The PDK used here is ASAP7 with modified .lib files: the timing, capacitance and power values were changed, while the .lef, .gds and wire RC files are unchanged. All results below are for the modified .lib, and differ from what the original PDK gives.

### config.mk
export PLATFORM = asap7
export DESIGN_NAME = lpc_host_flat
export DESIGN_NICKNAME = d
export VERILOG_FILES = /design/src/rtl/lpc_host_if.sv /design/src/rtl/lpc_host.sv /design/src/flat_wrapper.sv
export SDC_FILE = /design/constraint.sdc
export NUM_CORES = 1
export LEC_CHECK = 0
export ABC_AREA = 1
export BC_NLDM_LIB_FILES = /design/modified/asap7sc7p5t_AO_RVT_FF_nldm_211120.lib /design/modified/asap7sc7p5t_INVBUF_RVT_FF_nldm_220122.lib /design/modified/asap7sc7p5t_OA_RVT_FF_nldm_211120.lib /design/modified/asap7sc7p5t_SIMPLE_RVT_FF_nldm_211120.lib /design/modified/asap7sc7p5t_SEQ_RVT_FF_nldm_220123.lib
export BUFFER_PORTS_ARGS = -buffer_cell BUFx4_ASAP7_75t_R
export CAP_MARGIN = 25
export CORE_MARGIN = 0.75
export CORE_UTILIZATION = 57
export CORNER = BC
export DETAILED_ROUTE_END_ITERATION = 10
export GPL_TIMING_DRIVEN = 0
export PLACE_DENSITY = 0.8
export REMOVE_ABC_BUFFERS = 1
export SLEW_MARGIN = 20
export SYNTH_ARGS = -nofsm -noshare
export SYNTH_HDL_FRONTEND = slang
export SYNTH_SLANG_ARGS = --single-unit
### constraint.sdc
# times in ps, capacitances in fF
create_clock -name clk_i -period 590 [get_ports clk_i]
set_input_delay 59 -clock clk_i [delete_from_list [all_inputs] [get_ports clk_i]]
set_output_delay 59 -clock clk_i [all_outputs]
set_load 0.5 [all_outputs]
### src/rtl/lpc_host_if.sv
// Request/completion handshake and LPC pin signals shared by the host and its environment.
// master: the lpc_host itself; slave: the requester and bus-side peer.
interface lpc_host_if;
  logic        req_i;
  logic        req_tpm_i;
  logic        req_wr_i;
  logic [15:0] req_addr_i;
  logic [7:0]  req_data_i;
  logic        busy_o;
  logic        done_o;
  logic        err_o;
  logic [7:0]  rdata_o;
  logic        lframe_o;
  logic [3:0]  lad_o;
  logic        lad_oe_o;
  logic [3:0]  lad_i;

  modport master (
    input  req_i, req_tpm_i, req_wr_i, req_addr_i, req_data_i, lad_i,
    output busy_o, done_o, err_o, rdata_o, lframe_o, lad_o, lad_oe_o
  );

  modport slave (
    output req_i, req_tpm_i, req_wr_i, req_addr_i, req_data_i, lad_i,
    input  busy_o, done_o, err_o, rdata_o, lframe_o, lad_o, lad_oe_o
  );
endinterface

### src/rtl/lpc_host.sv
// LPC host: runs one TPM or I/O read/write cycle per accepted request, 13 bus cycles at zero wait.
// Pin outputs decode straight from the state register; done/err/rdata are registered at completion.
module lpc_host #(
  parameter int SYNC_NORESP_MAX = 3,
  parameter int WAIT_MAX        = 255
) (
  input  logic       clk_i,
  input  logic       nrst_i,
  lpc_host_if.master bus
);

  localparam int NW = ($clog2(SYNC_NORESP_MAX + 1) < 2) ? 2 : $clog2(SYNC_NORESP_MAX + 1);

  typedef enum logic [3:0] {
    S_IDLE, S_START, S_CYCTYPE, S_ADDR, S_WDATA,
    S_HTAR, S_SYNC, S_RDATA, S_PTAR, S_ABORT
  } state_t;

  state_t        state, state_nxt;
  logic [1:0]    ph;
  logic          tpm_q, wr_q;
  logic [15:0]   addr_q;
  logic [7:0]    data_q;
  logic [NW-1:0] noresp_cnt;
  logic [7:0]    wait_cnt;
  logic          sync_err;
  logic [7:0]    rdata_sh;
  logic          done_q, err_q;
  logic [7:0]    rdata_q;
  logic          lframe, lad_oe;
  logic [3:0]    lad;
  logic          accept, sync_end, sync_wait, noresp_hit, wait_hit, finishing;

  assign accept     = (state == S_IDLE) && bus.req_i;
  assign sync_end   = (bus.lad_i == 4'b0000) || (bus.lad_i == 4'b1010);
  assign sync_wait  = (bus.lad_i == 4'b0101) || (bus.lad_i == 4'b0110);
  // Limits are judged on the count including the cycle being sampled now
  assign noresp_hit = !sync_wait && ((int'(noresp_cnt) + 1) >= SYNC_NORESP_MAX);
  assign wait_hit   = (int'(wait_cnt) + 1) >= WAIT_MAX;
  assign finishing  = ((state == S_PTAR) || (state == S_ABORT)) && (state_nxt == S_IDLE);

  always_ff @(posedge clk_i) begin
    if (!nrst_i) begin
      state <= S_IDLE;
      ph    <= 2'd0;
    end else begin
      state <= state_nxt;
      ph    <= (state_nxt != state) ? 2'd0 : ph + 2'd1;
    end
  end

  always_comb begin
    state_nxt = state;
    lframe    = 1'b1;
    lad_oe    = 1'b0;
    lad       = 4'hF;
    case (state)
      S_IDLE: begin
        if (accept) state_nxt = S_START;
      end
      S_START: begin
        lframe    = 1'b0;
        lad_oe    = 1'b1;
        lad       = tpm_q ? 4'b0101 : 4'b0000;
        state_nxt = S_CYCTYPE;
      end
      S_CYCTYPE: begin
        lad_oe    = 1'b1;
        lad       = wr_q ? 4'b0010 : 4'b0000;
        state_nxt = S_ADDR;
      end
      S_ADDR: begin
        lad_oe = 1'b1;
        case (ph)
          2'd0:    lad = addr_q[15:12];
          2'd1:    lad = addr_q[11:8];
          2'd2:    lad = addr_q[7:4];
          default: lad = addr_q[3:0];
        endcase
        if (ph == 2'd3) state_nxt = wr_q ? S_WDATA : S_HTAR;
      end
      S_WDATA: begin
        lad_oe = 1'b1;
        lad    = ph[0] ? data_q[7:4] : data_q[3:0];
        if (ph == 2'd1) state_nxt = S_HTAR;
      end
      S_HTAR: begin
        lad_oe = (ph == 2'd0);
        if (ph == 2'd1) state_nxt = S_SYNC;
      end
      S_SYNC: begin
        if (sync_end)                    state_nxt = wr_q ? S_PTAR : S_RDATA;
        else if (noresp_hit || wait_hit) state_nxt = S_ABORT;
      end
      S_RDATA: begin
        if (ph == 2'd1) state_nxt = S_PTAR;
      end
      S_PTAR: begin
        if (ph == 2'd1) state_nxt = S_IDLE;
      end
      S_ABORT: begin
        lframe = 1'b0;
        lad_oe = 1'b1;
        if (ph == 2'd3) state_nxt = S_IDLE;
      end
      default: state_nxt = S_IDLE;
    endcase
  end

  always_ff @(posedge clk_i) begin
    if (!nrst_i) begin
      tpm_q      <= 1'b0;
      wr_q       <= 1'b0;
      addr_q     <= 16'h0000;
      data_q     <= 8'h00;
      noresp_cnt <= '0;
      wait_cnt   <= 8'd0;
      sync_err   <= 1'b0;
      rdata_sh   <= 8'h00;
      done_q     <= 1'b0;
      err_q      <= 1'b0;
      rdata_q    <= 8'h00;
    end else begin
      if (accept) begin
        tpm_q    <= bus.req_tpm_i;
        wr_q     <= bus.req_wr_i;
        addr_q   <= bus.req_addr_i;
        data_q   <= bus.req_data_i;
        sync_err <= 1'b0;
      end

      // Counters sit at zero outside SYNC, so they start clean on entry
      if (state == S_SYNC) begin
        wait_cnt   <= wait_cnt + 8'd1;
        noresp_cnt <= sync_wait ? '0 : noresp_cnt + 1'b1;
        if (bus.lad_i == 4'b1010) sync_err <= 1'b1;
      end else begin
        wait_cnt   <= 8'd0;
        noresp_cnt <= '0;
      end

      if (state == S_RDATA) begin
        if (ph == 2'd0) rdata_sh[3:0] <= bus.lad_i;
        else            rdata_sh[7:4] <= bus.lad_i;
      end

      done_q <= finishing;
      if (finishing) begin
        if (state == S_ABORT) begin
          err_q   <= 1'b1;
          rdata_q <= 8'hFF;
        end else begin
          err_q <= sync_err;
          if (!wr_q) rdata_q <= rdata_sh;
        end
      end
    end
  end

  assign bus.busy_o   = (state != S_IDLE);
  assign bus.done_o   = done_q;
  assign bus.err_o    = err_q;
  assign bus.rdata_o  = rdata_q;
  assign bus.lframe_o = lframe;
  assign bus.lad_o    = lad;
  assign bus.lad_oe_o = lad_oe;

endmodule

### src/flat_wrapper.sv
// flat-port wrapper written by rule: the top's interface ports become plain ports
module lpc_host_flat 
#(
  parameter int SYNC_NORESP_MAX = 3,
  parameter int WAIT_MAX        = 255
)
  (clk_i, nrst_i, bus_req_i, bus_req_tpm_i, bus_req_wr_i, bus_req_addr_i, bus_req_data_i, bus_lad_i, bus_busy_o, bus_done_o, bus_err_o, bus_rdata_o, bus_lframe_o, bus_lad_o, bus_lad_oe_o);
  lpc_host_if bus_i ();
  input  logic clk_i;
  input  logic nrst_i;
  input wire logic [$bits(bus_i.req_i)-1:0] bus_req_i;
  input wire logic [$bits(bus_i.req_tpm_i)-1:0] bus_req_tpm_i;
  input wire logic [$bits(bus_i.req_wr_i)-1:0] bus_req_wr_i;
  input wire logic [$bits(bus_i.req_addr_i)-1:0] bus_req_addr_i;
  input wire logic [$bits(bus_i.req_data_i)-1:0] bus_req_data_i;
  input wire logic [$bits(bus_i.lad_i)-1:0] bus_lad_i;
  output wire logic [$bits(bus_i.busy_o)-1:0] bus_busy_o;
  output wire logic [$bits(bus_i.done_o)-1:0] bus_done_o;
  output wire logic [$bits(bus_i.err_o)-1:0] bus_err_o;
  output wire logic [$bits(bus_i.rdata_o)-1:0] bus_rdata_o;
  output wire logic [$bits(bus_i.lframe_o)-1:0] bus_lframe_o;
  output wire logic [$bits(bus_i.lad_o)-1:0] bus_lad_o;
  output wire logic [$bits(bus_i.lad_oe_o)-1:0] bus_lad_oe_o;
  assign bus_i.req_i = bus_req_i;
  assign bus_i.req_tpm_i = bus_req_tpm_i;
  assign bus_i.req_wr_i = bus_req_wr_i;
  assign bus_i.req_addr_i = bus_req_addr_i;
  assign bus_i.req_data_i = bus_req_data_i;
  assign bus_i.lad_i = bus_lad_i;
  assign bus_busy_o = bus_i.busy_o;
  assign bus_done_o = bus_i.done_o;
  assign bus_err_o = bus_i.err_o;
  assign bus_rdata_o = bus_i.rdata_o;
  assign bus_lframe_o = bus_i.lframe_o;
  assign bus_lad_o = bus_i.lad_o;
  assign bus_lad_oe_o = bus_i.lad_oe_o;
  lpc_host #(.SYNC_NORESP_MAX(SYNC_NORESP_MAX), .WAIT_MAX(WAIT_MAX)) u_core (.clk_i(clk_i), .nrst_i(nrst_i), .bus(bus_i));
endmodule
### asap7_excerpts/config.mk
# Excerpt of asap7/config.mk
# A value set with ?= is a default, which the design's own settings replace.
export DONT_USE_CELLS          = *x1p*_ASAP7* *xp*_ASAP7*
export DONT_USE_CELLS          += SDF* ICG*
export IO_PLACER_H             ?= M4
export IO_PLACER_V             ?= M5
export PLACE_DENSITY ?= 0.60
export MIN_ROUTING_LAYER       ?= M2
export MIN_CLK_ROUTING_LAYER   ?= M4
export MAX_ROUTING_LAYER       ?= M7
### asap7_excerpts/tech.lef
# Excerpt of asap7/lef/asap7_tech_1x_201209.lef
LAYER M2
  TYPE ROUTING ;
  DIRECTION HORIZONTAL ;
  WIDTH 0.018 ;
  PITCH 0.045 0.036 ;
END M2
LAYER M3
  TYPE ROUTING ;
  DIRECTION VERTICAL ;
  PITCH 0.036 ;
  WIDTH 0.018 ;
END M3
LAYER M4
  TYPE ROUTING ;
  DIRECTION HORIZONTAL ;
  PITCH 0.048 ;
  WIDTH 0.024 ;
END M4
LAYER M5
  TYPE ROUTING ;
  DIRECTION VERTICAL ;
  PITCH 0.048 ;
  WIDTH 0.024 ;
END M5
LAYER M6
  TYPE ROUTING ;
  DIRECTION HORIZONTAL ;
  PITCH 0.064 ;
  WIDTH 0.032 ;
END M6
LAYER M7
  TYPE ROUTING ;
  DIRECTION VERTICAL ;
  PITCH 0.064 ;
  WIDTH 0.032 ;
  TYPE ROUTING ;
  DIRECTION VERTICAL ;
END M7
# Excerpt of asap7/lef/asap7sc7p5t_28_R_1x_220121a.lef
SITE asap7sc7p5t
  CLASS CORE ;
  SIZE 0.054 BY 0.270 ;
END asap7sc7p5t
### asap7_excerpts/setRC.tcl
# Excerpt of asap7/setRC.tcl
# Resistance in kohm and capacitance in fF, per um of wire. Final timing uses extracted values instead.
set_layer_rc -layer M2 -resistance 4.62311E-02 -capacitance 1.84542E-01
set_layer_rc -layer M3 -resistance 3.63251E-02 -capacitance 1.53955E-01
set_layer_rc -layer M4 -resistance 2.03083E-02 -capacitance 1.89434E-01
set_layer_rc -layer M5 -resistance 1.93005E-02 -capacitance 1.71593E-01
set_layer_rc -layer M6 -resistance 1.18619E-02 -capacitance 1.76146E-01
set_layer_rc -layer M7 -resistance 1.25311E-02 -capacitance 1.47030E-01
set_wire_rc -signal -resistance 3.23151E-02 -capacitance 1.73323E-01
set_wire_rc -clock -resistance 5.13971E-02 -capacitance 1.44549E-01
### asap7_excerpts/modified/cells.lib
/* Modified .lib (not the original ASAP7 values) */
/* An excerpt, not the whole library; the values are the modified ones that the flow read. Cells:
   for some kinds of gate, the type with the most total area after synthesis (run 1). Some cells of
   the worst setup path after layout (run 1) are included. Delay tables are given for some arcs of
   that path, cut to the rows and columns near its slews and loads. Of an arc's conditions, only
   those that set its delay on the path are kept. Further tables are examples, with their first few
   index points only. All files have the units and conditions of the first. Everything else is left
   out. */
/* /design/modified/asap7sc7p5t_AO_RVT_FF_nldm_211120.lib (modified) */
library (asap7sc7p5t_AO_RVT_FF_nldm_211120) {
  delay_model : table_lookup;
  capacitive_load_unit (1,ff);
  leakage_power_unit : "1pW";
  time_unit : "1ps";
  voltage_unit : "1V";
  nom_voltage : 0.77;
  lu_table_template (delay_template_7x7_x1) {
    variable_1 : input_net_transition;
    variable_2 : total_output_net_capacitance;
  }
  cell (AO21x1_ASAP7_75t_R) {
    area : 0.08748;
    pin (Y) {
      direction : output;
      function : "(A1 * A2) + (B)";
      timing () {
        related_pin : "B";
        timing_sense : positive_unate;
        timing_type : combinational;
        when : "(!A1 * A2)";
        cell_fall (delay_template_7x7_x1) {
          index_1 ("20, 40, 80");
          index_2 ("1.44, 2.88, 5.76, 11.52");
          values ( \
            "19.7838, 23.4737, 30.1977, 43.1909", \
            "22.994, 26.7598, 33.5362, 46.6097", \
            "27.7725, 31.6635, 38.5759, 51.6926" \
          );
        }
      }
    }
    pin (A1) {
      direction : input;
      capacitance : 0.700609;
    }
    pin (A2) {
      direction : input;
      capacitance : 0.716615;
    }
    pin (B) {
      direction : input;
      capacitance : 0.716943;
    }
  }
  cell (AOI21x1_ASAP7_75t_R) {
    area : 0.11664;
    leakage_power () {
      value : 54.131;
    }
    pin (Y) {
      direction : output;
      function : "(!A1 * !B) + (!A2 * !B)";
    }
    pin (A1) {
      direction : input;
      capacitance : 1.40096;
    }
    pin (A2) {
      direction : input;
      capacitance : 1.23144;
    }
    pin (B) {
      direction : input;
      capacitance : 1.40303;
    }
  }
}
/* /design/modified/asap7sc7p5t_INVBUF_RVT_FF_nldm_220122.lib (modified) */
library (asap7sc7p5t_INVBUF_RVT_FF_nldm_211120) {
  lu_table_template (delay_template_7x7_x1) {
    variable_1 : input_net_transition;
    variable_2 : total_output_net_capacitance;
  }
  cell (BUFx2_ASAP7_75t_R) {
    area : 0.0729;
    leakage_power () {
      value : 106.114;
    }
    pin (Y) {
      direction : output;
      function : "A";
    }
    pin (A) {
      direction : input;
      capacitance : 0.565501;
    }
  }
  cell (BUFx4_ASAP7_75t_R) {
    area : 0.10206;
    pin (Y) {
      direction : output;
      function : "A";
      timing () {
        related_pin : "A";
        timing_sense : positive_unate;
        timing_type : combinational;
        cell_fall (delay_template_7x7_x1) {
          index_1 ("5, 10, 20");
          index_2 ("2.88, 5.76");
          values ( \
            "20.842, 23.6636", \
            "22.4982, 25.3715", \
            "26.3139, 29.1704" \
          );
        }
      }
    }
    pin (A) {
      direction : input;
      capacitance : 0.570327;
    }
  }
  cell (INVx1_ASAP7_75t_R) {
    area : 0.04374;
    leakage_power () {
      value : 25.1145;
    }
    pin (Y) {
      direction : output;
      function : "!A";
      timing () {
        related_pin : "A";
        timing_sense : negative_unate;
        timing_type : combinational;
        cell_rise (delay_template_7x7_x1) {
          index_1 ("10, 20, 40, 80");
          index_2 ("2.88, 5.76");
          values ( \
            "11.4553, 18.3709", \
            "14.6276, 21.5469", \
            "19.511, 27.8538", \
            "26.2635, 37.495" \
          );
        }
      }
    }
    pin (A) {
      direction : input;
      capacitance : 0.526461;
    }
  }
}
/* /design/modified/asap7sc7p5t_OA_RVT_FF_nldm_211120.lib (modified) */
library (asap7sc7p5t_OA_RVT_FF_nldm_211120) {
  lu_table_template (delay_template_7x7_x1) {
    variable_1 : input_net_transition;
    variable_2 : total_output_net_capacitance;
  }
  power_lut_template (power_template_7x7_x1) {
    variable_1 : input_transition_time;
    variable_2 : total_output_net_capacitance;
  }
  cell (OA211x2_ASAP7_75t_R) {
    area : 0.11664;
    leakage_power () {
      value : 94.4882;
    }
    pin (Y) {
      direction : output;
      function : "(A1 * B * C) + (A2 * B * C)";
      internal_power () {
        related_pin : "C";
        when : "(!A1 * A2 * B)";
        rise_power (power_template_7x7_x1) {
          index_1 ("5, 10, 20");
          index_2 ("1.44, 2.88");
          values ( \
            "0.273314, 0.280459", \
            "0.27078, 0.277683", \
            "0.267634, 0.273466" \
          );
        }
      }
    }
    pin (A1) {
      direction : input;
      capacitance : 0.541166;
    }
    pin (A2) {
      direction : input;
      capacitance : 0.570419;
    }
    pin (B) {
      direction : input;
      capacitance : 0.437017;
    }
    pin (C) {
      direction : input;
      capacitance : 0.447261;
    }
  }
  cell (OAI21x1_ASAP7_75t_R) {
    area : 0.11664;
    pin (Y) {
      direction : output;
      function : "(!A1 * !A2) + (!B)";
      timing () {
        related_pin : "B";
        timing_sense : negative_unate;
        timing_type : combinational;
        when : "(!A1 * A2)";
        cell_fall (delay_template_7x7_x1) {
          index_1 ("10, 20, 40");
          index_2 ("0.72, 1.44");
          values ( \
            "8.7182, 10.4913", \
            "10.8303, 13.1476", \
            "13.5578, 16.5831" \
          );
        }
      }
    }
    pin (A1) {
      direction : input;
      capacitance : 1.23921;
    }
    pin (A2) {
      direction : input;
      capacitance : 1.07892;
    }
    pin (B) {
      direction : input;
      capacitance : 1.37889;
    }
  }
}
/* /design/modified/asap7sc7p5t_SIMPLE_RVT_FF_nldm_211120.lib (modified) */
library (asap7sc7p5t_SIMPLE_RVT_FF_nldm_250407) {
  lu_table_template (delay_template_7x7) {
    variable_1 : input_net_transition;
    variable_2 : total_output_net_capacitance;
  }
  power_lut_template (power_template_7x7) {
    variable_1 : input_transition_time;
    variable_2 : total_output_net_capacitance;
  }
  cell (AND2x2_ASAP7_75t_R) {
    area : 0.08748;
    cell_leakage_power : 94.1312;
    leakage_power () {
      value : 94.1312;
    }
    pin (Y) {
      direction : output;
      function : "(A * B)";
      timing () {
        related_pin : "A";
        timing_sense : positive_unate;
        timing_type : combinational;
        cell_rise (delay_template_7x7) {
          index_1 ("5, 10");
          index_2 ("1.44, 2.88, 5.76");
          values ( \
            "17.5918, 20.604, 25.8001", \
            "18.766, 21.7753, 26.9646" \
          );
        }
      }
    }
    pin (A) {
      direction : input;
      capacitance : 0.656011;
    }
    pin (B) {
      direction : input;
      capacitance : 0.669333;
    }
  }
  cell (NAND2x1_ASAP7_75t_R) {
    area : 0.08748;
    cell_leakage_power : 74.4833;
    leakage_power () {
      value : 74.4833;
    }
    pin (Y) {
      direction : output;
      function : "(!A) + (!B)";
      timing () {
        related_pin : "B";
        timing_sense : negative_unate;
        timing_type : combinational;
        cell_fall (delay_template_7x7) {
          index_1 ("20, 40");
          index_2 ("2.88, 5.76");
          values ( \
            "17.418, 25.1689", \
            "21.912, 31.9644" \
          );
        }
      }
      internal_power () {
        related_pin : "B";
        rise_power (power_template_7x7) {
          index_1 ("5, 10, 20");
          index_2 ("0.72, 1.44");
          values ( \
            "0.391078, 0.427575", \
            "0.356686, 0.388351", \
            "0.344528, 0.363471" \
          );
        }
      }
    }
    pin (A) {
      direction : input;
      capacitance : 1.30557;
    }
    pin (B) {
      direction : input;
      capacitance : 1.30747;
    }
  }
  cell (NOR2x1_ASAP7_75t_R) {
    area : 0.08748;
    cell_leakage_power : 37.157;
    leakage_power () {
      value : 37.157;
    }
    pin (Y) {
      direction : output;
      function : "(!A * !B)";
      timing () {
        related_pin : "B";
        timing_sense : negative_unate;
        timing_type : combinational;
        cell_rise (delay_template_7x7) {
          index_1 ("10, 20, 40");
          index_2 ("2.88, 5.76, 11.52");
          values ( \
            "13.7755, 21.5302, 36.8843", \
            "17.0231, 24.8163, 40.2008", \
            "21.7746, 31.2937, 46.9205" \
          );
        }
      }
    }
    pin (A) {
      direction : input;
      capacitance : 1.22017;
    }
    pin (B) {
      direction : input;
      capacitance : 1.23669;
    }
  }
  cell (OR4x1_ASAP7_75t_R) {
    area : 0.10206;
    cell_leakage_power : 75.1191;
    leakage_power () {
      value : 75.1191;
    }
    pin (Y) {
      direction : output;
      function : "(A) + (B) + (C) + (D)";
      timing () {
        related_pin : "A";
        timing_sense : positive_unate;
        timing_type : combinational;
        cell_rise (delay_template_7x7) {
          index_1 ("5, 10");
          index_2 ("0.72, 1.44");
          values ( \
            "7.35044, 8.86811", \
            "8.40069, 9.92019" \
          );
        }
      }
    }
    pin (A) {
      direction : input;
      capacitance : 0.709484;
    }
    pin (B) {
      direction : input;
      capacitance : 0.662737;
    }
    pin (C) {
      direction : input;
      capacitance : 0.661321;
    }
    pin (D) {
      direction : input;
      capacitance : 0.680878;
    }
  }
  cell (XNOR2x2_ASAP7_75t_R) {
    area : 0.16038;
    cell_leakage_power : 151.278;
    leakage_power () {
      value : 151.278;
    }
    pin (Y) {
      direction : output;
      function : "(A * B) + (!A * !B)";
      timing () {
        related_pin : "A";
        timing_sense : non_unate;
        timing_type : combinational;
        cell_rise (delay_template_7x7) {
          index_1 ("5, 10");
          index_2 ("1.44, 2.88, 5.76");
          values ( \
            "21.3574, 23.6928, 27.8857", \
            "22.5474, 24.8884, 29.0771" \
          );
        }
      }
    }
    pin (A) {
      direction : input;
      capacitance : 1.12553;
    }
    pin (B) {
      direction : input;
      capacitance : 1.05491;
    }
  }
}
/* /design/modified/asap7sc7p5t_SEQ_RVT_FF_nldm_220123.lib (modified) */
library (asap7sc7p5t_SEQ_RVT_FF_nldm_220123) {
  lu_table_template (delay_template_7x7) {
    variable_1 : input_net_transition;
    variable_2 : total_output_net_capacitance;
  }
  power_lut_template (passive_power_template_7x1) {
    variable_1 : input_transition_time;
  }
  cell (DFFHQNx1_ASAP7_75t_R) {
    area : 0.2916;
    leakage_power () {
      value : 105.489;
    }
    pin (QN) {
      direction : output;
      function : "IQN";
      timing () {
        related_pin : "CLK";
        timing_sense : non_unate;
        timing_type : rising_edge;
        cell_rise (delay_template_7x7) {
          index_1 ("10, 20, 40");
          index_2 ("5.76, 11.52, 23.04");
          values ( \
            "40.9712, 53.2691, 76.6731", \
            "42.9574, 55.2443, 78.6555", \
            "45.8132, 58.1, 81.5145" \
          );
        }
      }
    }
    pin (CLK) {
      direction : input;
      capacitance : 0.422828;
      internal_power () {
        when : "(!D * !QN)";
        fall_power (passive_power_template_7x1) {
          index_1 ("5, 10, 20");
          values ( \
            "0.890524, 0.883336, 0.876938" \
          );
        }
      }
    }
    pin (D) {
      direction : input;
      capacitance : 0.503293;
    }
    ff (IQN,IQNN) {
      clocked_on : "CLK";
      next_state : "!D";
    }
  }
}
The following results are with the modified .lib, not the original.
* Yosys cells after proc, flatten, opt, wreduce, memory -nomap -nowiden
Index checks and enable logic that the tools add are counted.
Widths: inputs -> output; s select.
** Storage, ports and cells
- Register bits :: 61
- Input bits :: 33
- Output and inout bits :: 17
- Logic and storage cells :: 87
** Cells by class
- Add/subtract/negate cells :: 5
- Order comparisons :: 2
- Eq/ne operators :: 17
- Multiplexer cells :: 25
- Bitwise logic cells :: 3
- Reductions and logical operators :: 21
** Operator list (count)
- $mux 4 :: 11
- $pmux 4 s10 :: 1
- $ge 32x3->1 const B :: 1
- $ge 32x9->1 const B :: 1
- $eq 4x3->1 const B :: 6
- $mux 8 :: 2
- $pmux 4 s4 :: 1
- $eq 4x4->1 const B :: 3
- $logic_not 4->1 :: 3
- $pmux 4 s3 :: 1
- $add 8x1->9 const B :: 1
- $add 8x1->8 const B :: 1
- $eq 4x2->1 const B :: 2
- $reduce_and 2->1 :: 4
- $mux 1 :: 6
- $reduce_or 5->1 :: 1
- $add 2x1->2 const B :: 2
- $eq 2x2->1 const B :: 2
- $eq 4x1->1 const B :: 1
- $logic_or 1x1->1 :: 4
- $ne 4x4->1 :: 1
- $reduce_bool 4->1 :: 1
- $reduce_or 2->1 :: 2
- $add 2x1->3 const B :: 1
- 10 further kinds :: 14

* Longest topological paths before layout
Gate-level depths: netlist (run 1).
- Depth in word-level cells :: 11
- Gate-level depth with buffers :: 13
- Mapped depth without buffers :: 12

* Worst setup path before layout (run 1)
Ideal clock, no wire load.
- Path kind :: register -> output
- Start :: reg u_core.state[0]
- End :: out bus_lad_o[0]
- Data arrival time :: 173.6 ps
- Path slack :: 357.4 ps
- Stages on the path, launching flop included :: 10
- Cells stage by stage :: DFFHQNx1 BUFx6f INVx2 NOR2x1 NAND2x1 INVx1 NOR2x1 AO21x1 AOI21x1 OAI21x1
** On the way
- Longest elaborated chain between the ends :: 2
** Ends and longest elaborated chain
- from (decl) :: line lpc_host.sv:19 : state_t state, state_nxt;
- from (signal assigned) :: line lpc_host.sv:47 : state <= state_nxt;
- $eq 4x3->1, or another cell as far along :: line lpc_host.sv:57 : case (state)
- $pmux 4 s4 (*) :: line lpc_host.sv:57
- to (decl) :: line flat_wrapper.sv:22 : output wire logic [$bits(bus_i.lad_o)-1:0] bus_lad_o;
Every way passes the cells marked *; elsewhere a longest branch is shown, timed or not.

* Final worst setup path (run 1)
Same ends and word-level chain as after synthesis.

* Use of the excerpt's cells after synthesis (run 1)
** Cells by type
- DFFHQNx1 :: count 61, total area 17.788 um2
- NAND2x1 :: count 53, total area 4.636 um2
- OA211x2 :: count 39, total area 4.549 um2
- AOI21x1 :: count 22, total area 2.566 um2
- OAI21x1 :: count 21, total area 2.449 um2
- NOR2x1 :: count 27, total area 2.362 um2
- OR4x1 :: count 16, total area 1.633 um2
- INVx1 :: count 29, total area 1.268 um2
- AND2x2 :: count 14, total area 1.225 um2
- BUFx2 :: count 13, total area 0.948 um2
- AO21x1 :: count 9, total area 0.787 um2
- XNOR2x2 :: count 3, total area 0.481 um2
- other types (23) :: count 75, total area 7.961 um2
- all cells :: count 382, total area 48.653 um2

* Worst setup path after layout (run 1), arc by arc
With extracted wires. A load is pins plus wire; the timer also models wire resistance, so a delay can differ from the table's value at that load.
** Launch
- Path kind :: register -> output
- Launch clock arrival :: 50.7 ps
** Arc by arc
- DFFHQNx1 :: arc CLK to QN, transitions rise to rise, wire delay to the input 0.0 ps, input transition 26.9 ps, load capacitance 13.15 fF, arc delay 58.7 ps, output arrival 109.4 ps
- INVx2 :: arc A to Y, transitions rise to fall, wire delay to the input 1.7 ps, input transition 67.9 ps, load capacitance 3.84 fF, arc delay 15.6 ps, output arrival 126.7 ps
- NOR2x1 :: arc B to Y, transitions fall to rise, wire delay to the input 0.2 ps, input transition 21.6 ps, load capacitance 5.08 fF, arc delay 23.2 ps, output arrival 150.1 ps
- NAND2x1 :: arc B to Y, transitions rise to fall, wire delay to the input 0.4 ps, input transition 36.7 ps, load capacitance 2.98 fF, arc delay 21.4 ps, output arrival 172.0 ps
- INVx1 :: arc A to Y, transitions fall to rise, wire delay to the input 0.2 ps, input transition 28.7 ps, load capacitance 5.17 fF, arc delay 22.6 ps, output arrival 194.7 ps
- NOR2x1 :: arc B to Y, transitions rise to fall, wire delay to the input 0.2 ps, input transition 33.7 ps, load capacitance 3.09 fF, arc delay 19.9 ps, output arrival 214.8 ps
- AO21x1 :: arc B to Y, transitions fall to fall, wire delay to the input 0.2 ps, input transition 24.4 ps, load capacitance 2.95 fF, arc delay 24.2 ps, output arrival 239.2 ps
- AOI21x1 :: arc B to Y, transitions fall to rise, wire delay to the input 0.3 ps, input transition 18.1 ps, load capacitance 1.62 fF, arc delay 13.3 ps, output arrival 252.8 ps
- OAI21x1 :: arc B to Y, transitions rise to fall, wire delay to the input 0.2 ps, input transition 16.7 ps, load capacitance 1.20 fF, arc delay 11.5 ps, output arrival 264.5 ps
- BUFx4 :: arc A to Y, transitions fall to fall, wire delay to the input 0.2 ps, input transition 13.7 ps, load capacitance 0.65 fF, arc delay 21.7 ps, output arrival 286.4 ps
** End of the path
- Data arrival time :: 286.4 ps
- Data required time :: 531.0 ps
- Path slack :: 244.6 ps

The following results are with the modified .lib, not the original.
==> results by group, run 1 <==
Outcome
  • Result of the run: complete, no violations

Critical path
  • Setup crit end kind: output port
  • Crit Reg-Reg Endpoint: u_core.bus.err_o$_SDFFE_PN0P_
  • Required time of the worst setup path: 531 ps
  • Critical Path Source: u_core.state[0]$_SDFF_PN0_
  • Arrival time at the worst endpoint: 286 ps
  • Flop-to-flop setup slack: 315 ps
  • Reg-to-reg critical path startpoint: u_core.state[0]$_SDFF_PN0_
  • Worst setup path class: reg -> out
  • Critical path peak fanout: 8
  • Critical Path Source Type: flop
  • Logic depth of the worst register-to-register path: 10

Floorplan
  • Die Y-Extent: 10.74 um
  • Initial standard-cell utilization of the core: 59.48%
  • Top-level port count: 50
  • Row Count: 33
  • Die X-Extent: 10.74 um
  • Die Outline Area: 115.3 um2
  • Area of the core: 81.79 um2

Synthesis
  • Number of warning messages in the yosys log: 1
  • Share of synthesized registers carrying an async set or reset: 0%
  • Post-synthesis share of cell area spent on xor and xnor gates: 1.678%
  • Number of standard cells after synthesis: 382
  • Area fraction in and, or, nand and nor cells after synthesis: 27.30%
  • Synthesized-area fraction occupied by ao, oa, aoi and oai cells: 24.93%
  • Most frequently used flop master after synthesis: DFFHQNx1_ASAP7_75t_R
  • Dominant combinational cell family by area after synthesis: simple AND/OR/NAND/NOR gates
  • Adder and majority gate portion of the synthesized area: 0%
  • Top-count cell post-synth: DFFHQNx1_ASAP7_75t_R
  • Post-Syn Area per Cell: 0.1274 um2
  • Register area share after synthesis: 36.56%
  • Synthesized cell area: 48.65 um2
  • Synthesized flop and latch total: 61
  • Top cells by instance count after synthesis: 61 x DFFHQNx1_ASAP7_75t_R, 53 x NAND2x1_ASAP7_75t_R, 39 x OA211x2_ASAP7_75t_R
  • Share of Yosys cell area claimed by the top area cell type: 36.56%
  • Most area-consuming cells after synthesis: DFFHQNx1_ASAP7_75t_R 37%, NAND2x1_ASAP7_75t_R 9.5%, OA211x2_ASAP7_75t_R 9.3%, AOI21x1_ASAP7_75t_R 5.3%, OAI21x1_ASAP7_75t_R 5.0%
  • Largest area contributor in the synthesized netlist: DFFHQNx1_ASAP7_75t_R
  • Cell variety after synth: 35

Timing
  • Final hold viol count: 0
  • Final max-slew violation count: 0
  • Relative slew slack: 63.40%
  • Tightest hold margin: 35.62 ps
  • Time the worst path needs with I/O delays and setup: 345.4 ps
  • Transition time at the pin with the least slew margin: 117.1 ps
  • Portion of the clock cycle consumed by the worst path in the final layout: 58.55%
  • Max Freq: 2.895 GHz
  • Post-Route Skew: 4.601 ps
  • Setup repair after global routing missed its margin: false
  • Setup TNS: 0 ps
  • Final-report setup violation count: 0

Finish
  • Fraction of layout instances using a drive strength above 1: 40.52%
  • Synthesis-to-finish area growth: 14.36%
  • Area of all sequential standard cells: 17.79 um2
  • Number of diodes: 0
  • Multi-input gate area: 26.23 um2
  • Filler Cells Inserted: 458
  • Post-layout nets: 455
  • Cell Count, Final, Fillers Out: 493

GRT
  • Total congestion overflow after global routing: 0
  • Number of global-route vias before repair: 3305
  • Maximum number of pins on one net before global-route repair: 42
  • Gr usage total: 9.329%
  • Global-route wire length before repair: 1375 um

Clock network
  • Clock sink total: 61
  • Count of instances resized after the clock tree is built: 0
  • Maximum buffer depth of the clock tree: 2
  • Clock tree root driver cell: BUFx2_ASAP7_75t_R
  • Clock tree from TritonCTS: built
  • Total CTS buffers: 9
  • Setup bufs post-CTS: 0
  • Hold-fix buffers, CTS: 0
  • H-Tree Level Count: 3
  • Worst-Skew Late Latency: 51 ps
  • Clock transition time at the flip-flop clock pins of the worst setup and hold paths: 27 ps

Power and ir drop
  • Total power divided by cell area: 7963 nW/um2
  • Final Total Pwr: 0.0004431 W
  • Worst IR drop on VDD: 0.002415 V
  • Static power due to leakage: 32.74 nW

Route
  • Count of unresolved DRC violations after routing: 0
  • Total wirelength of the detailed-routed design: 808 um
  • Detailed-route via count: 3304
  • Number of routed nets with antenna violations: 0
  • Routed length per instance: 1.639 um
  • Initial drt markers: 32
  • First-pass iteration count of the detailed router: 4
  • Routed via count divided by cell count: 6.702

Hold path
  • Worst min-delay path startpoint: u_core.bus.rdata_o[3]$_SDFFE_PN0P_
  • Class of the tightest hold or removal check: reg -> reg
  • Hold Path Sink: u_core.bus.rdata_o[3]$_SDFFE_PN0P_
  • Worst hold path depth: 3

Place
  • Cell count after placement: 477
  • Global placement routability congestion: 0.5519
  • Post-DP HPWL: 592.2 um
  • Buffers added on ports: 49

Run
  • Max-Cap Viols: 0
==> kinds of logic (layout without fill, tap and decap cells) <==
kind of cell / Yosys count / in the layout
AOI/OAI and AO/OA: 104 / 104
xor gates and xnor gates: 5 / 5
buffers and inverters: 70 / 115
DFF: 61 / 61
and+or+nand+nor: 142 / 142
==> cell usage in the layout, fill, tap and decap left out, types with 9 or more instances in the layout <==
master | synthesis | routed
NAND2x1_ASAP7_75t_R | 53 | 53
INVx2_ASAP7_75t_R | 14 | 14
OR4x1_ASAP7_75t_R | 16 | 16
NOR2x1_ASAP7_75t_R | 27 | 27
OA211x2_ASAP7_75t_R | 39 | 39
BUFx4_ASAP7_75t_R | 0 | 49
OR2x2_ASAP7_75t_R | 12 | 12
AO21x1_ASAP7_75t_R | 9 | 9
AOI21x1_ASAP7_75t_R | 22 | 22
OAI21x1_ASAP7_75t_R | 21 | 21
INVx1_ASAP7_75t_R | 29 | 29
DFFHQNx1_ASAP7_75t_R | 61 | 61
BUFx2_ASAP7_75t_R | 13 | 9
AND2x2_ASAP7_75t_R | 14 | 14
==> worst max-delay path by stage <==
stage / endpoint
floorplan: u_core.addr_q[0]$_SDFFE_PN0P_
global placement: u_core.addr_q[8]$_SDFFE_PN0P_
detailed placement: bus_lad_o[0]
CTS: bus_lad_o[0]
global route: bus_lad_o[0]
finish: bus_lad_o[0]
==> critical path: stages (launching register included) <==
cell	delay, ps
DFFHQNx1_ASAP7_75t_R	59
INVx2_ASAP7_75t_R	16
NOR2x1_ASAP7_75t_R	23
NAND2x1_ASAP7_75t_R	21
INVx1_ASAP7_75t_R	23
NOR2x1_ASAP7_75t_R	20
AO21x1_ASAP7_75t_R	24
AOI21x1_ASAP7_75t_R	13
OAI21x1_ASAP7_75t_R	12
BUFx4_ASAP7_75t_R	22
==> routing by layer <==
metal	wire, um	track usage [%]	part of all wire, %	vias to the layer above
M7	0	0	0	-
M6	0	0	0	0
M5	24	3.247	3.0	0
M4	51	2.189	6.3	34
M3	400	19.31	50	155
M2	332	20.62	41	1753
M1	-	-	-	1362
==> power breakdown <==
part | internal, W | switching [W]
logic | 0.0000560 | 0.0000413
registers | 0.000205 | 0.0000130
clock network | 0.0000705 | 0.0000570
total | 0.000332 | 0.000111
==> registers in the layout, indices dropped and copies added, names as in the netlist, 2 cells and up <==
register / cells
u_core.bus.rdata_o: 8
u_core.state: 4
u_core.wait_cnt: 8
u_core.noresp_cnt: 2
u_core.addr_q: 16
u_core.ph: 2
u_core.rdata_sh: 8
u_core.data_q: 8
==> stage by stage <==
step | area (um2) | utilization, % | setup slack [ps]
floorplan | 46.51 | - | 344.4
global placement | 53.44 | 65.33 | 306.0
detailed placement | 54.02 | 66.04 | 305.4
CTS | 55.64 | 68.02 | 248.9
global route | 55.64 | 68.02 | 233.5
finish | 55.64 | 68.02 | 244.6
==> final cells by class <==
type,instances,share of cell area (%)
Multi-Input combinational cell,251,47.14
Tap cell,66,3.459
Sequential cell,61,31.97
Clock inverter,5,0.8386
Timing Repair Buffer,51,10.04
Inverter,48,4.481
Clock buffer,11,2.070
Power figures use the tool's default switching activity.
==> inputs of run 2 (changes only) <==
--- a/config.mk
+++ b/config.mk
@@ -10,11 +10,11 @@
 export BUFFER_PORTS_ARGS = -buffer_cell BUFx4_ASAP7_75t_R
 export CAP_MARGIN = 25
 export CORE_MARGIN = 0.75
-export CORE_UTILIZATION = 57
+export CORE_UTILIZATION = 53
 export CORNER = BC
 export DETAILED_ROUTE_END_ITERATION = 10
 export GPL_TIMING_DRIVEN = 0
-export PLACE_DENSITY = 0.8
+export PLACE_DENSITY = 0.79
 export REMOVE_ABC_BUFFERS = 1
 export SLEW_MARGIN = 20
 export SYNTH_ARGS = -nofsm -noshare
==> constraint.sdc (replaced) <==
# times in ps, capacitances in fF
create_clock -name clk_i -period 317 [get_ports clk_i]
set_input_delay 31.7 -clock clk_i [delete_from_list [all_inputs] [get_ports clk_i]]
set_output_delay 31.7 -clock clk_i [all_outputs]
set_load 0.5 [all_outputs]
The following results are with the modified .lib, not the original.
==> run 2 against run 1 <==
Clock power increased by 73%. Via count increased by 1.7%. Sequential cell count unchanged. Core utilization decreased by 6.6 points. Register-to-register slack got worse by 260 ps. Critical path depth unchanged. Sequential power increased by 86%. First-iteration DRC count increased by 78%. Worst hold slack got worse by 23 ps. Die area increased by 6.5%. Largest power group unchanged.
==> results by group, run 2 (synthesized netlist as in run 1, its figures left out) <==
GRT
  • Gr usage total: 8.580% (-0.75 points)
  • Global-route wire length before repair: 1377 um (+0.15%)
  • Total congestion overflow after global routing: 0 (unchanged)
  • Maximum number of pins on one net before global-route repair: 42 (unchanged)
  • Number of global-route vias before repair: 3254 (-1.5%)

Finish
  • Synthesis-to-finish area growth: 14.09%
  • Post-layout nets: 455 (unchanged)
  • Number of diodes: 0 (unchanged)
  • Most common library cell in the layout ignoring fill and taps: DFFHQNx1_ASAP7_75t_R
  • Fraction of layout instances using a drive strength above 1: 40.61% (+0.095 points)
  • Max FFs per register: 16 (unchanged)
  • Largest reg by FF count: u_core.addr_q
  • Highest-count cells in the layout ignoring fill and taps: 60 x DFFHQNx1_ASAP7_75t_R, 53 x NAND2x1_ASAP7_75t_R, 49 x BUFx4_ASAP7_75t_R

Route
  • Total wirelength of the detailed-routed design: 810 um (+0.25%)
  • Routed length per instance: 1.633 um (-0.36%)
  • Detailed-route via count: 3361 (+1.7%)
  • Count of unresolved DRC violations after routing: 0 (unchanged)
  • Number of routed nets with antenna violations: 0 (unchanged)
  • Routed via count divided by cell count: 6.776 (+1.1%)
  • First-pass iteration count of the detailed router: 3 (-1)
  • Initial drt markers: 57 (+78%)

Timing
  • Relative slew slack: 64.01% (+0.62 points)
  • Portion of the clock cycle consumed by the worst path in the final layout: 95.60%
  • Final-report setup violation count: 0 (unchanged)
  • Max Freq: 3.300 GHz
  • Final hold viol count: 0 (unchanged)
  • Setup repair after global routing missed its margin: false
  • Final max-slew violation count: 0 (unchanged)
  • Post-Route Skew: 4.123 ps (-0.4785 ps)
  • Setup TNS: 0 ps (unchanged)
  • Post-route setup slack: 13.96 ps (-230.6 ps)
  • Time the worst path needs with I/O delays and setup: 303.0 ps
  • Transition time at the pin with the least slew margin: 115.2 ps (-1.977 ps)

Clock network
  • Total CTS buffers: 9 (unchanged)
  • Setup bufs post-CTS: 0 (unchanged)
  • Worst-Skew Late Latency: 49 ps (-2 ps)
  • Maximum buffer depth of the clock tree: 2 (unchanged)
  • Clock transition time at the flip-flop clock pins of the worst setup and hold paths: 23 ps (-3 ps)
  • Clock tree from TritonCTS: built
  • H-Tree Level Count: 3 (unchanged)
  • Clock tree root driver cell: BUFx2_ASAP7_75t_R
  • Clock sink total: 61 (unchanged)

Power and ir drop
  • Total power divided by cell area: 14550 nW/um2 (+83%)
  • Static power due to leakage: 32.54 nW (-0.63%)
  • Final Total Pwr: 0.0008074 W (+82%)
  • Worst IR drop on VDD: 0.003903 V (+62%)

Hold path
  • Class of the tightest hold or removal check: in -> reg

Floorplan
  • Initial standard-cell utilization of the core: 53.87% (-5.6 points)
  • Die Y-Extent: 11.08 um (+3.2%)
  • Die X-Extent: 11.08 um (+3.2%)
  • Top-level port count: 50 (unchanged)
  • Area of the core: 90.32 um2 (+10%)
  • Row Count: 35 (+6.1%)
  • Die Outline Area: 122.8 um2 (+6.5%)

Outcome
  • Result of the run: complete, no violations

Critical path
  • Maximum cell stage delay along the critical path: 50 ps (-9 ps)
  • Setup crit end kind: output port
  • Critical Path Source Type: flop
  • Cell breakdown of the critical path: INVx6, NOR2x1, NAND2x1, INVx1, NOR2x1, AO21x1, AOI21x1, OAI21x1, BUFx4
  • Top cell by count, worst path: NOR2x1_ASAP7_75t_R
  • Top cell family by delay on the critical path: simple AND/OR/NAND/NOR gates
  • Critical path peak fanout: 8 (unchanged)
  • Arrival time at the worst endpoint: 271 ps (-15 ps)
  • Worst setup path class: reg -> out
  • Required time of the worst setup path: 285 ps (-246 ps)
  • Buffers plus inverters on the worst setup path: 3 (unchanged)
  • Slowest cell on crit path: DFFHQNx1_ASAP7_75t_R

Place
  • Post-DP HPWL: 596 um (+0.64%)
  • Buffers added on ports: 49 (unchanged)
  • Post-placement setup slack: 51.57 ps (-253.8 ps)
  • Global placement routability congestion: 0.5421 (-1.8%)

Run
  • Max-Cap Viols: 0 (unchanged)
run 2: metal layers:
metal / global-route usage [%] / wire [um]
M4: 2.761 / 60
M3: 17.63 / 411
M2: 18.86 / 319
M6: 0 / 0
M7: 0 / 0
M5: 2.427 / 19
run 2: path summary, 6_finish.rpt:
kind | startpoint | end | slack [ps] | cells after the start
worst max-delay path | u_core.state[1]$_SDFF_PN0_ | bus_lad_o[0] | 14 | 9
worst min-delay path | bus_req_addr_i[5] | u_core.addr_q[5]$_SDFFE_PN0P_ | 13 | 2
worst max register to register | u_core.state[1]$_SDFF_PN0_ | u_core.bus.err_o$_SDFFE_PN0P_ | 53 | 11
worst min register to register | u_core.bus.rdata_o[6]$_SDFFE_PN0P_ | u_core.bus.rdata_o[6]$_SDFFE_PN0P_ | 35 | 3
run 2: layout make-up:
cell class	instances	area [um2]
fillers	486	34.82
multi-input cells	251	26.23
flip-flops and latches	61	17.80
repair buffers	51	5.526
inverters	48	2.493
well taps	70	2.041
clock buffers	13	1.268
clock inverters	2	0.1458
run 2: worst register-to-register path: stages (launching register included):
cell and delay [ps]:
DFFHQNx1_ASAP7_75t_R 49, INVx6_ASAP7_75t_R 16, NOR2x2_ASAP7_75t_R 18, NAND2x2_ASAP7_75t_R 37
OR2x2_ASAP7_75t_R 18, NAND2x1_ASAP7_75t_R 7, AO21x1_ASAP7_75t_R 16, INVx2_ASAP7_75t_R 6
OAI21x1_ASAP7_75t_R 27, OR2x2_ASAP7_75t_R 34, OR2x2_ASAP7_75t_R 18, AOI21x1_ASAP7_75t_R 7
run 2: stage by stage:
| stage | hold WS, ps | cells | instance area, um2 | utilization, % |
|---|---|---|---|---|
| floorplan | 34.44 | 360 | 46.51 | - |
| global placement | 34.77 | 479 | 53.55 | 59.29 |
| detailed placement | 35.19 | 481 | 54.08 | 59.87 |
| CTS | 12.39 | 496 | 55.49 | 61.44 |
| global route | 8.633 | 496 | 55.51 | 61.45 |
| finish | 12.63 | 496 | 55.51 | 61.45 |
run 2: report_power, final:
group | switching [W] | internal (W) | leakage [nW] | total (W)
clock | 0.0000942 | 0.000127 | 1.22 | 0.000221
sequential | 0.0000240 | 0.000382 | 7.00 | 0.000406
combinational | 0.0000766 | 0.000103 | 24.3 | 0.000180
run 2: timing repair:
item / in CTS / in global routing
endpoints found under the setup margin: 0 / 2
resized for setup: 0 / 1
hold buffers: 0 / 0
==> inputs of run 3 (changes only) <==
--- a/config.mk
+++ b/config.mk
@@ -9,13 +9,13 @@
 export BC_NLDM_LIB_FILES = /design/modified/asap7sc7p5t_AO_RVT_FF_nldm_211120.lib /design/modified/asap7sc7p5t_INVBUF_RVT_FF_nldm_220122.lib /design/modified/asap7sc7p5t_OA_RVT_FF_nldm_211120.lib /design/modified/asap7sc7p5t_SIMPLE_RVT_FF_nldm_211120.lib /design/modified/asap7sc7p5t_SEQ_RVT_FF_nldm_220123.lib
 export BUFFER_PORTS_ARGS = -buffer_cell BUFx4_ASAP7_75t_R
 export CAP_MARGIN = 25
+export CORE_ASPECT_RATIO = 0.8
 export CORE_MARGIN = 0.75
 export CORE_UTILIZATION = 53
 export CORNER = BC
 export DETAILED_ROUTE_END_ITERATION = 10
 export GPL_TIMING_DRIVEN = 0
 export PLACE_DENSITY = 0.79
-export REMOVE_ABC_BUFFERS = 1
 export SLEW_MARGIN = 20
 export SYNTH_ARGS = -nofsm -noshare
 export SYNTH_HDL_FRONTEND = slang
The following results are with the modified .lib, not the original.
==> run 3 against run 2 <==
Clock skew shrank 1.1 ps. Global-route usage rose by 1.0 points. Highest routed layer unchanged. Sequential share of layout area decreased by 0.80 points. Design area is 2.5% higher. Die area grew 0.15%. Register-to-register slack gained 44 ps.
==> results by group, run 3 (synthesized netlist as in run 1, its figures left out) <==
Finish
  • Highest-count cells in the layout ignoring fill and taps: 61 x DFFHQNx1_ASAP7_75t_R, 58 x BUFx4_ASAP7_75t_R, 53 x NAND2x1_ASAP7_75t_R
  • Synthesis-to-finish area growth: 16.90%
  • Most common library cell in the layout ignoring fill and taps: DFFHQNx1_ASAP7_75t_R
  • Max FFs per register: 16 (unchanged)
  • Fraction of layout instances using a drive strength above 1: 42.70% (+2.1 points)
  • Number of diodes: 0 (unchanged)
  • Post-layout nets: 475 (+4.4%)
  • Largest reg by FF count: u_core.addr_q

Power and ir drop
  • Static power due to leakage: 35.20 nW (+8.2%)
  • Net Switching: 0.0001938 W (-0.50%)
  • Logic pwr share: 23.8% (+1.5 points)
  • Worst IR drop on VDD: 0.005789 V (+48%)
  • Sequential Power Share: 48.5% (-1.8 points)
  • Total power divided by cell area: 14490 nW/um2 (-0.40%)
  • Fraction of power spent switching nets: 23.52% (-0.60 points)
  • Clock network power share: 27.6% (+0.2 points)
  • Cell internal power dissipation: 0.0006302 W (+2.9%)

Clock network
  • Setup bufs post-CTS: 0 (unchanged)
  • H-Tree Level Count: 3 (unchanged)
  • Count of instances resized after the clock tree is built: 0 (unchanged)
  • Clock sink total: 61 (unchanged)
  • Clock transition time at the flip-flop clock pins of the worst setup and hold paths: 16 ps (-8 ps)
  • Hold-fix buffers, CTS: 0 (unchanged)
  • Clock tree from TritonCTS: built
  • Total CTS buffers: 9 (unchanged)
  • Maximum buffer depth of the clock tree: 2 (unchanged)
  • Clock tree root driver cell: BUFx4_ASAP7_75t_R
  • Worst-Skew Late Latency: 50 ps (about the same)

Timing
  • Portion of the clock cycle consumed by the worst path in the final layout: 94.83% (-0.76 points)
  • Time the worst path needs with I/O delays and setup: 300.6 ps (-2.421 ps)
  • Final hold viol count: 0 (unchanged)
  • Setup TNS: 0 ps (unchanged)
  • Tightest hold margin: 12.95 ps (+0.3148 ps)
  • Relative slew slack: 80.84% (+17 points)
  • Final-report setup violation count: 0 (unchanged)
  • Post-route setup slack: 16.38 ps (+2.421 ps)
  • Setup repair after global routing missed its margin: false
  • Transition time at the pin with the least slew margin: 61.32 ps (-53.83 ps)
  • Post-Route Skew: 2.975 ps (-1.148 ps)
  • Final max-slew violation count: 0 (unchanged)
  • Max Freq: 3.326 GHz (+0.81%)

Critical path
  • Worst setup path class: reg -> out
  • Buffers plus inverters on the worst setup path: 4 (+1)
  • Critical path peak fanout: 10 (+2)
  • Critical Path Source Type: flop
  • Maximum cell stage delay along the critical path: 39 ps (-11 ps)
  • Top cell by count, worst path: INVx1_ASAP7_75t_R
  • Required time of the worst setup path: 285 ps (about the same)
  • Setup crit end kind: output port
  • Top cell family by delay on the critical path: buffers and inverters
  • Cell breakdown of the critical path: BUFx3, INVx1, NOR2x1, INVx1, OA22x2, OA211x2, OAI21x1, BUFx4
  • Slowest cell on crit path: DFFHQNx1_ASAP7_75t_R
  • Arrival time at the worst endpoint: 269 ps (-2 ps)

Route
  • Detailed-route via count: 3452 (+2.7%)
  • Routed length on M4: 72 um (+20%)
  • Count of unresolved DRC violations after routing: 0 (unchanged)
  • Wire length on M3: 404 um (-1.7%)
  • Initial drt markers: 102 (+79%)
  • Routed via count divided by cell count: 6.809 (+0.48%)
  • Total wirelength of the detailed-routed design: 905 um (+12%)
  • First-pass iteration count of the detailed router: 4 (+1)
  • Routed length per instance: 1.785 um (+9.3%)
  • Number of routed nets with antenna violations: 0 (unchanged)
  • Post-route M2 wirelength: 397 um (+24%)

Floorplan
  • Row Count: 31 (-11%)
  • Top-level port count: 50 (unchanged)
  • Area of the core: 89.49 um2 (-0.92%)
  • Die X-Extent: 12.21 um (+10%)
  • Initial standard-cell utilization of the core: 54.37% (+0.50 points)
  • Die Outline Area: 123.0 um2 (+0.15%)
  • Die Y-Extent: 10.07 um (-9.1%)

Outcome
  • Result of the run: complete, no violations

Synthesis
  • Net count of the mapped netlist: 415

GRT
  • Maximum number of pins on one net before global-route repair: 11 (-74%)
  • Global-route wire length before repair: 1488 um (+8.1%)
  • Total congestion overflow after global routing: 0 (unchanged)
  • Gr usage total: 9.584% (+1.0 points)
  • Number of global-route vias before repair: 3280 (+0.80%)

Place
  • Post-DP HPWL: 690.1 um (+16%)
  • Global placement routability congestion: 0.5654 (+4.3%)
  • Post-placement setup slack: 70.08 ps (+18.52 ps)
  • Buffers added on ports: 49 (unchanged)

Hold path
  • Class of the tightest hold or removal check: in -> reg

Run
  • Max-Cap Viols: 0 (unchanged)
run 3: changes by cell type in the layout (fill, tap and decap cells not counted):
cell,previous run,this run
BUFx6f_ASAP7_75t_R,3,5
BUFx4_ASAP7_75t_R,49,58
BUFx3_ASAP7_75t_R,0,4
BUFx12f_ASAP7_75t_R,2,1
INVx1_ASAP7_75t_R,29,30
DFFHQNx1_ASAP7_75t_R,60,61
DFFHQNx2_ASAP7_75t_R,1,0
INVx2_ASAP7_75t_R,14,15
BUFx2_ASAP7_75t_R,9,13
INVx3_ASAP7_75t_R,6,5
run 3: worst reg2reg max path: stages, from the launching register on:
cell	delay, ps
DFFHQNx1_ASAP7_75t_R	42
INVx3_ASAP7_75t_R	13
NOR2x1_ASAP7_75t_R	23
NAND2x2_ASAP7_75t_R	13
BUFx3_ASAP7_75t_R	25
INVx3_ASAP7_75t_R	9
NOR2x1_ASAP7_75t_R	19
BUFx3_ASAP7_75t_R	34
OR4x1_ASAP7_75t_R	26
AOI21x1_ASAP7_75t_R	8
run 3: metal layers:
| layer | track usage, % | vias to the layer above | share of wire, % |
|---|---|---|---|
| M7 | 0 | - | 0 |
| M6 | 0 | 0 | 0 |
| M5 | 3.529 | 0 | 3.5 |
| M4 | 2.912 | 46 | 8.0 |
| M3 | 16.80 | 187 | 45 |
| M2 | 23.79 | 1818 | 44 |
| M1 | - | 1401 | - |
run 3: power groups by stage:
stage	Sequential, W	Combinational [W]	Clock [W]
global route	0.000401	0.000204	0.000239
CTS	0.000400	0.000196	0.000230
finish	0.000400	0.000197	0.000228
detailed placement	0.000412	0.000195	0
global placement	0.000412	0.000194	0
floorplan	0.000410	0.000145	0
run 3: cell type report:
class,instances,area [um2]
clock inverter,3,0.1604
fill,486,32.62
multi-input combinational,251,26.23
clock buffer,11,1.239
sequential,61,17.79
inverter,48,2.508
timing repair buffer,49,5.001
tap,62,1.808
buffer,22,2.143
run 3: path summary, 6_finish.rpt:
check	slack, ps	cells past startpoint	from	end
worst min register to register	35	3	u_core.bus.rdata_o[1]$_SDFFE_PN0P_	u_core.bus.rdata_o[1]$_SDFFE_PN0P_
worst max register to register	97	9	u_core.state[2]$_SDFF_PN0_	u_core.bus.rdata_o[5]$_SDFFE_PN0P_
worst max-delay path	16	8	u_core.ph[0]$_SDFF_PP0_	bus_lad_o[2]
worst min-delay path	13	2	bus_req_addr_i[6]	u_core.addr_q[6]$_SDFFE_PN0P_
run 3: stage by stage:
stage                     std cells  instance area (um2)  util, %  power (W)
after floorplan                 382                48.65        -  0.0005554
final                           507                56.88    63.55  0.0008241
after detailed placement        493                55.46    61.97  0.0006071
after global routing            507                56.88    63.55  0.0008432
after CTS                       507                56.86    63.54  0.0008255
after global placement          493                55.46    61.97  0.0006062
